## config.mk

```make
export PLATFORM = asap7
export DESIGN_NAME = fmul_seq
export DESIGN_NICKNAME = d
export VERILOG_FILES = /design/src/rtl/fmul_seq.sv
export SDC_FILE = /design/constraint.sdc
export NUM_CORES = 1
export LEC_CHECK = 0
export BUFFER_PORTS_ARGS = -buffer_cell BUFx2_ASAP7_75t_R
export CORE_AREA = 1.5 1.5 14.5 14.7
export CORNER = TC
export DETAILED_ROUTE_END_ITERATION = 7
export DIE_AREA = 0 0 16 16.2
export GPL_TIMING_DRIVEN = 0
export PLACE_DENSITY_LB_ADDON = 0.12
export SYNTH_ARGS = -nofsm -noshare
export SYNTH_HDL_FRONTEND = slang
export SYNTH_SLANG_ARGS = --single-unit
```

## constraint.sdc

```tcl
# times in ps, capacitances in fF
create_clock -name clk -period 640 [get_ports clk]
set_clock_uncertainty 10 [all_clocks]
set_input_delay 32 -clock clk [delete_from_list [all_inputs] [get_ports clk]]
set_output_delay 32 -clock clk [all_outputs]
set_load 10 [all_outputs]
```

## src/rtl/fmul_seq.sv

```systemverilog
// Byte-serial front end for an external FP32 multiplier: gathers two operands
// MSB-first, issues one multiply, waits with a bounded timer, then streams the result.
module fmul_seq #(
  parameter int unsigned TIMEOUT = 64
) (
  input  logic        clk,
  input  logic        rst_n,
  input  logic [7:0]  in_data,
  input  logic        in_valid,
  output logic        in_ready,
  output logic [7:0]  out_data,
  output logic        out_valid,
  input  logic        out_ready,
  output logic [31:0] mul_a,
  output logic [31:0] mul_b,
  output logic        mul_start,
  input  logic        mul_out_valid,
  input  logic [31:0] mul_out,
  output logic        busy,
  output logic        err
);

  localparam int unsigned DW = 8;
  localparam int unsigned WW = 32;
  localparam int unsigned CW = 2;
  localparam int unsigned TW = 8;

  localparam logic [TW-1:0] TMO_LAST = TW'(TIMEOUT - 1);
  localparam logic [WW-1:0] QNAN     = 32'h7FC0_0000;
  localparam logic [CW-1:0] CNT_LAST = CW'(3);

  typedef enum logic [2:0] {
    S_LOAD_A = 3'd0,
    S_LOAD_B = 3'd1,
    S_ISSUE  = 3'd2,
    S_WAIT   = 3'd3,
    S_DRAIN  = 3'd4
  } state_t;

  state_t        state_q, state_d;
  logic [CW-1:0] cnt_q, cnt_d;
  logic [TW-1:0] tmr_q, tmr_d;
  logic [WW-1:0] a_q, a_d;
  logic [WW-1:0] b_q, b_d;
  logic [WW-1:0] res_q, res_d;
  logic          err_q, err_d;
  logic          in_ready_q, in_ready_d;
  logic          out_valid_q, out_valid_d;
  logic          mul_start_q, mul_start_d;
  logic          busy_q, busy_d;

  // State and registered outputs
  always_ff @(posedge clk or negedge rst_n) begin
    if (!rst_n) begin
      state_q     <= S_LOAD_A;
      cnt_q       <= '0;
      tmr_q       <= '0;
      a_q         <= '0;
      b_q         <= '0;
      res_q       <= '0;
      err_q       <= 1'b0;
      in_ready_q  <= 1'b1;
      out_valid_q <= 1'b0;
      mul_start_q <= 1'b0;
      busy_q      <= 1'b0;
    end else begin
      state_q     <= state_d;
      cnt_q       <= cnt_d;
      tmr_q       <= tmr_d;
      a_q         <= a_d;
      b_q         <= b_d;
      res_q       <= res_d;
      err_q       <= err_d;
      in_ready_q  <= in_ready_d;
      out_valid_q <= out_valid_d;
      mul_start_q <= mul_start_d;
      busy_q      <= busy_d;
    end
  end

  // Next-state and datapath updates; the byte counter wraps to 0 on each 4th transfer
  always_comb begin
    state_d = state_q;
    cnt_d   = cnt_q;
    tmr_d   = tmr_q;
    a_d     = a_q;
    b_d     = b_q;
    res_d   = res_q;
    err_d   = err_q;
    case (state_q)
      S_LOAD_A: begin
        if (in_valid && in_ready_q) begin
          a_d   = {a_q[WW-DW-1:0], in_data};
          cnt_d = cnt_q + CW'(1);
          if (cnt_q == CNT_LAST) state_d = S_LOAD_B;
        end
      end
      S_LOAD_B: begin
        if (in_valid && in_ready_q) begin
          b_d   = {b_q[WW-DW-1:0], in_data};
          cnt_d = cnt_q + CW'(1);
          if (cnt_q == CNT_LAST) state_d = S_ISSUE;
        end
      end
      S_ISSUE: begin
        tmr_d   = '0;
        state_d = S_WAIT;
      end
      S_WAIT: begin
        // A result arriving on the last permitted cycle still beats the timeout
        if (mul_out_valid) begin
          res_d   = mul_out;
          state_d = S_DRAIN;
        end else if (tmr_q == TMO_LAST) begin
          res_d   = QNAN;
          err_d   = 1'b1;
          state_d = S_DRAIN;
        end else begin
          tmr_d = tmr_q + TW'(1);
        end
      end
      S_DRAIN: begin
        if (out_ready && out_valid_q) begin
          res_d = {res_q[WW-DW-1:0], {DW{1'b0}}};
          cnt_d = cnt_q + CW'(1);
          if (cnt_q == CNT_LAST) state_d = S_LOAD_A;
        end
      end
      default: begin
        state_d = S_LOAD_A;
        cnt_d   = '0;
      end
    endcase
  end

  // Output decode from the upcoming state so the flops present it in that state
  always_comb begin
    in_ready_d  = 1'b0;
    out_valid_d = 1'b0;
    mul_start_d = 1'b0;
    busy_d      = 1'b1;
    in_ready_d  = (state_d == S_LOAD_A) || (state_d == S_LOAD_B);
    out_valid_d = (state_d == S_DRAIN);
    mul_start_d = (state_d == S_ISSUE);
    busy_d      = !((state_d == S_LOAD_A) && (cnt_d == '0));
  end

  assign in_ready  = in_ready_q;
  assign out_valid = out_valid_q;
  assign out_data  = res_q[WW-1:WW-DW];
  assign mul_start = mul_start_q;
  assign mul_a     = a_q;
  assign mul_b     = b_q;
  assign busy      = busy_q;
  assign err       = err_q;

endmodule

```

==> results of run 1 <==
==> per-stage QoR <==
step / utilization / std cells / hold slack [ps] / area [µm²] / total power [mW]
final: 0.676 / 1049 / 3.08 / 114 / 1.38
after global routing: 0.676 / 1049 / 2.77 / 114 / 1.42
after CTS: 0.676 / 1049 / 1.62 / 114 / 1.38
after detailed placement: 0.599 / 906 / 35.0 / 101 / 1.14
after global placement: 0.593 / 904 / 45.6 / 99.7 / 1.13
after floorplan: - / 687 / -4.67 / 88.0 / 1.00
==> worst max-delay path: cells and delay by family (launching register included) <==
kind	cells	cell delay (ps)
buf+inv	3	111
flops	1	74
simple gates	2	62
compound gates	1	23
==> synthesized netlist by cell type (all sizes together) (9+ instances only) <==
library cell / count
INV: 114
DFFASRHQN: 113
NAND2: 57
OA21: 52
BUF: 42
OA211: 34
AO21: 29
AND2: 28
AOI21: 26
AOI22: 18
OR3: 10
AO22: 9
==> worst max-delay path by stage <==
stage,slack (ps),endpoint,cells after the start,startpoint
2_1_floorplan,336,mul_a[10],5,in_ready
3_3_place_gp,305,in_ready,1,rst_n
3_5_place_dp,336,res_q[27],5,state_q[1]
4_1_cts,335,mul_b[21],6,state_q[0]
5_1_grt,326,res_q[27],5,state_q[1]
6_report,333,mul_b[21],6,state_q[0]
==> layout make-up <==
type                       instances  area [µm²]
sequential                       113        42.8
inverter                         114        5.00
fill                             917        54.4
clock buffer                      23        4.14
tie                              113        4.94
tap                               96        2.80
buffer                            42        3.60
timing repair buffer             235        17.9
multi-input combinational        305        31.7
clock inverter                     8       0.656
==> layer usage <==
metal,share of wire,GRT usage,up-vias
M6,0,0,0
M3,0.52,0.191,405
M2,0.36,0.192,3698
M7,0,0,-
M5,0.037,0.0299,0
M1,-,-,2488
M4,0.089,0.0250,89
==> repair_timing <==
action                     in CTS  in global routing
hold buffers                  112                  0
setup endpoints to repair       0                  0
hold endpoints to repair       79                  0
==> power groups by stage <==
stage | clock network [mW] | registers [mW] | logic [mW]
finish | 0.226 | 0.410 | 0.743
global route | 0.234 | 0.415 | 0.771
CTS | 0.227 | 0.410 | 0.746
detailed placement | 0 | 0.414 | 0.722
global placement | 0 | 0.413 | 0.716
floorplan | 0 | 0.406 | 0.597
==> registers in the layout, summed over array words and instances, names as in the netlist, 2 cells and up <==
signal and count:
cnt_q 2, tmr_q 8, res_q 32, mul_a 32, mul_b 32, state_q 2
==> logic make-up after synthesis <==
logic type | Yosys count | synth area share
AOI/OAI and AO/OA | 181 | 0.248
and+or+nand+nor | 124 | 0.133
other | 1 | 0.000526
DFF | 113 | 0.515
buffers and inverters | 156 | 0.103
==> flow_summary.ini, run 1 <==
[timing]
rsz0062_at_grt = false
period_minus_slack_ps = 307
worst_pin_slew_ps = 104
totalNegativeSetupSlack_ps = 0
max_freq_mhz = 3260
finalSetupViolations = 0
hold_violations = 0
slew_headroom = 0.674
fin_ws_ps = 333
timing.final.crit_share = 0.479
slew_viol_final = 0

[critical_path]
critPathKind = reg2reg
worstPathCellList = BUFx3 > OR4x1 > BUFx2 > BUFx3 > NAND2x1 > OA21x2
cp.required_ps = 692
worstReg2RegStart = state_q[0]
r2r_slack_ps = 333
crit_arrival_ps = 359
critPathMaxFanout = 10
startpoint_type = register
cpMaxStageDelayCell = DFFASRHQNx1
critPathMaxStageDelay_ps = 74
r2r_end = mul_b[21]
crit_top_cell = BUFx3
reg2reg_depth = 6
critPathCaptureType = register

[synthesis]
synth_top_cell_by_area = DFFASRHQNx1
yosysUniqueCellTypes = 30
synth_cells = 575
ys.flop_type = DFFASRHQNx1
syn_avg_cell_area_um2 = 0.145
seq_area_frac_synth = 0.515
netlist_top_cells_area = DFFASRHQNx1 (52%), OA21x2 (6.4%), NAND2x1 (6.0%), INVx1 (5.9%), OA211x2 (4.8%)
synth.top_cell.area_share = 0.515
async_reset_ff_frac = 1.00
synth_warnings = 1
ys_ff_latch = 113
syn_area_um2 = 83.2

[route]
final_antenna_net_count = 0
routed_wirelength_mm = 1.89
post_drt_wl_per_cell_um = 1.81
wl_m4_um = 168
firstDrtPassIters = 3
m3_length_um = 977
wl_m2_um = 676
avgViaCountPerCell = 6.37
via_count = 6680
drc_errors = 0
drt_iter0_drc = 189

[outcome]
status = finished clean

[floorplan]
ios = 122
core_um2 = 168
dieArea_um2 = 259
start_util = 0.495
die_w_um = 16
die_h_um = 16.2
rows = 48

[layout]
mostFrequentLayoutCells = BUFx2 (268), INVx1 (113), DFFASRHQNx1 (113), TIEHIx1 (113), NAND2x1 (57)
areaGrowthSynthToFinish_pct = 36.5
num_antenna_cells = 0
nNetsFinal = 986
drive_gt1_frac = 0.454
layout_commonest_cell = BUFx2

[clock_tree]
cts.sinks = 113
cts.clk_slew.worst_paths_ps = 14
root_buffer = BUFx4
ctsResizeCount = 0
clock_path_buffers = 2
cts_setup_buffers = 0
cts_buffers = 17
cts_tree = done
worstSkewPairLatency_ps = 83
h-tree-depth = 4

[placed_design]
pre_cts_ws_ps = 336
gp_congestion = 0.554
dp_hpwl_mm = 1.36
io_buffers = 121

[min_path]
min_path_cells = 5
holdPathEnd = tmr_q[5]
hp-start = mul_out_valid
min_path_type = in2reg

[pwr]
ir_worst_vdd_mv = 2.68
swShare = 0.450
pwr-share-clk = 0.164
p_leak_nw = 81.5
combPwrFrac = 0.539
p_per_area_nw_per_um2 = 12100
seq_power_share = 0.297
switching_power_mw = 0.620
cellInternalPower_mw = 0.759

[grt]
grt_use_total = 0.0899
overflow = 0
grt_pass1_vias = 6413
grt_max_degree = 47
grt_pass1_wl_mm = 3.09

[run]
cap_viol_max_count = 0
No activity file was read; power rests on OpenSTA's default activity.
==> run 2: changes to the inputs <==
==> constraint.sdc (replaced) <==
# times in ps, capacitances in fF
create_clock -name clk -period 270 [get_ports clk]
set_clock_uncertainty 10 [all_clocks]
set_input_delay 13.5 -clock clk [delete_from_list [all_inputs] [get_ports clk]]
set_output_delay 13.5 -clock clk [all_outputs]
set_load 10 [all_outputs]
==> run 2 against run 1 <==
The run now ends with setup timing unresolved. Sequential power grew 140%. Maximum frequency grew 11%. Critical path type unchanged. Worst setup slack lost 340 ps.
==> flow_summary.ini, run 2 (synthesis results as in run 1) <==
[outcome]
status = finished with violations
violations = setup timing

[floorplan]
die_h_um = 16.2
dieArea_um2 = 259
rows = 48
core_um2 = 168
ios = 122
die_w_um = 16
start_util = 0.495

[critical_path]
critPathMaxFanout = 5
crit_start = state_q[1]
crit_arrival_ps = 329
critPathCaptureType = register
critPathKind = reg2reg
cp.required_ps = 323
worstReg2RegStart = state_q[1]
startpoint_type = register

[pwr]
ir_worst_vdd_mv = 6.53
p_per_area_nw_per_um2 = 28100
p_leak_nw = 93.6

[clock_tree]
worstSkewPairLatency_ps = 83
cts_tree = done
cts.sinks = 113
root_buffer = BUFx4
cts.clk_slew.worst_paths_ps = 14
clock_path_buffers = 2
h-tree-depth = 4
cts_buffers = 17

[timing]
rsz0062_at_grt = true
finalSetupViolations = 21
slew_headroom = 0.461
hold_violations = 0
period_minus_slack_ps = 276
timing.final.crit_share = 1.02
slew_viol_final = 0
worst_pin_slew_ps = 173
max_freq_mhz = 3630
fin_ws_ps = -5.61
whs_ps = 4.34

[placed_design]
io_buffers = 121
gp_congestion = 0.559
pre_cts_ws_ps = -33.6
dp_hpwl_mm = 1.37

[route]
wl_m4_um = 172
via_count = 6950
final_antenna_net_count = 0
firstDrtPassIters = 4
drt_iter0_drc = 181
avgViaCountPerCell = 6.19
m3_length_mm = 1.09
routed_wirelength_mm = 2.06
post_drt_wl_per_cell_um = 1.83
wl_m2_um = 714
drc_errors = 0

[grt]
grt_pass1_vias = 6730
grt_pass1_wl_mm = 3.30
grt_use_total = 0.0974
overflow = 0
grt_max_degree = 45

[layout]
layout_commonest_cell = BUFx2
drive_gt1_frac = 0.496
mostFrequentLayoutCells = BUFx2 (292), DFFASRHQNx1 (113), TIEHIx1 (113)
nNetsFinal = 1059
areaGrowthSynthToFinish_pct = 45.6
num_antenna_cells = 0

[min_path]
min_path_type = in2async

[run]
cap_viol_max_count = 0
run 2: changes by cell type in the layout (fill, tap and decap cells not counted), sizes merged:
cell / delta
BUF: +74
INV: -1
OR3: +1
run 2: area by class of cell:
| type | count | area (µm²) |
|---|---|---|
| Fill cell | 833 | 46.9 |
| Clock buffer | 25 | 4.65 |
| Timing Repair Buffer | 307 | 23.6 |
| Buffer | 42 | 4.90 |
| Multi-Input combinational cell | 306 | 31.8 |
| Clock inverter | 7 | 0.539 |
| Inverter | 114 | 5.04 |
| Tie cell | 113 | 4.94 |
| Tap cell | 96 | 2.80 |
| Sequential cell | 113 | 42.8 |
run 2: final timing paths:
kind	slack, ps	cells after the start	to
max	-6	6	res_q[5]
min	4	5	mul_b[31]
max reg2reg	-6	6	res_q[5]
min reg2reg	48	1	err
max in group asynchronous	67	7	in_ready
min in group clk	9	7	res_q[30]
run 2: metrics by stage:
stage | std cells | total power, mW | cell area (µm²) | TNS, ps | utilization
detailed placement | 906 | 2.70 | 101 | -1751 | 0.599
floorplan | 687 | 2.38 | 88.3 | -198 | -
CTS | 1115 | 3.38 | 120 | -24.9 | 0.714
global route | 1123 | 3.51 | 121 | -257 | 0.721
finish | 1123 | 3.41 | 121 | -37.3 | 0.721
global placement | 904 | 2.68 | 99.9 | -1605 | 0.595
run 2: metal layers:
metal  up-vias  part of all wire  GRT usage
M3         447              0.53      0.213
M1        2637                 -          -
M4          84             0.084     0.0271
M7           -                 0          0
M5           0             0.039     0.0312
M6           0                 0          0
M2        3782              0.35      0.201
run 2: worst max-delay path, cell delays in order (launching register included):
cell and delay (ps):
DFFASRHQNx1 73, BUFx6f 26, NAND2x2 12, OR3x2 49, OAI21x1 29, BUFx3 36
AO21x1 20
run 2: report_power, final:
part           total (mW)  internal [mW]  switching, mW  leakage (nW)
sequential          0.964          0.830          0.134          20.5
combinational        1.88          0.726           1.15          65.8
clock               0.569          0.359          0.210          7.39
run 2: what timing repair did:
action                                 4_1_cts  5_1_grt
hold buffers                               157        0
setup endpoints to repair                   95       91
endpoints found under the hold margin      127        0
pin swaps                                    6        8
setup buffers                               17        7
gates resized for setup                     32       14
gates cloned                                 3        1
==> run 3: changes to the inputs <==
--- a/config.mk
+++ b/config.mk
@@ -10,7 +10,6 @@
 export CORNER = TC
 export DETAILED_ROUTE_END_ITERATION = 7
 export DIE_AREA = 0 0 16 16.2
-export GPL_TIMING_DRIVEN = 0
 export PLACE_DENSITY_LB_ADDON = 0.12
 export SYNTH_ARGS = -nofsm -noshare
 export SYNTH_HDL_FRONTEND = slang
==> run 3 against run 2 <==
The flow still finishes with violations (setup timing). Critical path depth unchanged. Cell area increased by 0.27%. Routed wire length decreased by 1.8%. Via count increased by 0.58%. Die area unchanged. Final cell count decreased by 0.98%. Clock power about the same. Largest cell class unchanged. Maximum frequency decreased by 0.29%. First-iteration DRC count decreased by 29%. Total power increased by 1.1%.
==> flow_summary.ini, run 3 (synthesis results as in run 1) <==
[clock_tree]
cts_tree = done
cts.sinks = 113
cts.clk_slew.worst_paths_ps = 14
cts_buffers = 17
h-tree-depth = 4
clock_path_buffers = 2
worstSkewPairLatency_ps = 82
root_buffer = BUFx4

[timing]
timing.final.crit_share = 1.02
finalSetupViolations = 27
slew_headroom = 0.451
max_freq_mhz = 3620
rsz0062_at_grt = true
fin_ws_ps = -6.41
slew_viol_final = 0
worst_pin_slew_ps = 176
hold_violations = 0
period_minus_slack_ps = 276

[floorplan]
die_h_um = 16.2
dieArea_um2 = 259
core_um2 = 168
rows = 48
ios = 122
die_w_um = 16
start_util = 0.495

[route]
drt_iter0_drc = 128
m3_length_mm = 1.06
via_count = 6990
drc_errors = 0
routed_wirelength_mm = 2.02
final_antenna_net_count = 0
wl_m4_um = 175
firstDrtPassIters = 4
wl_m2_um = 713
avgViaCountPerCell = 6.29
post_drt_wl_per_cell_um = 1.81

[critical_path]
crit_arrival_ps = 328
critPathKind = reg2reg
r2r_end = res_q[17]
path_buf_inv = 2
endpoint = res_q[17]
path_delay_family = flip-flops
critPathCaptureType = register
worstSetupPathDepth = 6
critPathMaxFanout = 34
startpoint_type = register
r2r_slack_ps = -6
cp.required_ps = 322
crit_start = state_q[0]
worstPathCellList = BUFx3 > NAND2x1 > OR3x1 > BUFx6f > OA211x2 > AOI21x1
worstReg2RegStart = state_q[0]
reg2reg_depth = 6
critPathMaxStageDelay_ps = 64
cpMaxStageDelayCell = DFFASRHQNx1

[pwr]
total_power_mw = 3.45
ir_worst_vdd_mv = 7.41
p_per_area_nw_per_um2 = 28400
p_leak_nw = 95.5

[layout]
fin_area_um2 = 121
drive_gt1_frac = 0.504
num_antenna_cells = 0
areaGrowthSynthToFinish_pct = 46.0
layout_commonest_cell = BUFx2
mostFrequentLayoutCells = BUFx2 (277), DFFASRHQNx1 (113), TIEHIx1 (113)
nNetsFinal = 1048

[placed_design]
dp_hpwl_mm = 1.26
io_buffers = 121
gp_congestion = 0.551
post_dp_cell_area_um2 = 100

[grt]
grt_max_degree = 37
grt_use_total = 0.0911
overflow = 0
grt_pass1_wl_mm = 3.13
grt_pass1_vias = 6547

[min_path]
min_path_type = in2async

[run]
cap_viol_max_count = 0

[outcome]
status = finished with violations
violations = setup timing
==> run 3: cell count changes in the layout (fill, tap and decap cells not counted), moves of 2 or more <==
cell     delta
INVx4       +3
INVx3       -2
BUFx6f      +3
BUFx4f      -2
NAND2x1    -11
BUFx10      +2
NAND2x2    +11
BUFx2      -15
==> run 3: what timing repair did <==
item,4_1_cts,5_1_grt
setup buffers,1,19
setup endpoints to repair,19,62
pin swaps,0,7
resized for setup,0,38
hold buffers,156,0
gates cloned,0,7
hold endpoints to repair,130,0
==> run 3: worst min-delay path by stage <==
stage	startpoint	end	slack, ps	cells past startpoint
floorplan	rst_n	in_ready	-23	0
global placement	rst_n	mul_b[30]	23	1
detailed placement	rst_n	mul_b[31]	24	1
CTS	out_ready	cnt_q[1]	3	5
global route	out_ready	cnt_q[1]	3	5
finish	rst_n	mul_b[30]	5	5
==> run 3: layout make-up <==
class	instances	area, µm²
clock buffers	22	4.33
clock inverters	10	0.875
fillers	818	46.5
inverters	114	5.04
multi-input cells	305	32.5
flip-flops and latches	113	42.8
well taps	96	2.80
tie cells	113	4.94
repair buffers	339	28.1
==> run 3: tightest hold or removal path, stage by stage <==
cell and delay (ps):
BUFx2 13, BUFx2 16, BUFx2 16, BUFx3 15, BUFx2 64
==> run 3: stage by stage <==
stage,utilization,setup TNS [ps],cells,hold slack [ps],setup WS [ps]
6_report,0.723,-75.4,1112,5.15,-6.41
5_1_grt,0.723,-147,1112,3.00,-7.34
4_1_cts,0.697,0,1086,2.81,0.125
3_5_place_dp,0.598,-7.80,897,23.8,-4.31
3_3_place_gp,0.598,0,897,23.1,2.75
2_1_floorplan,-,-198,687,-23.2,-9.71
==> run 3: metal layers <==
| metal | vias to the layer above | global-route usage | share of wire |
|---|---|---|---|
| M3 | 473 | 0.192 | 0.53 |
| M5 | 0 | 0.0277 | 0.032 |
| M4 | 85 | 0.0246 | 0.087 |
| M2 | 3819 | 0.199 | 0.35 |
| M6 | 0 | 0 | 0 |
| M7 | - | 0 | 0 |
| M1 | 2613 | - | - |
==> run 3: report_power, final <==
part,switching (mW),internal (mW)
clock network,0.225,0.347
registers,0.140,0.829
logic,1.16,0.748
total,1.52,1.92
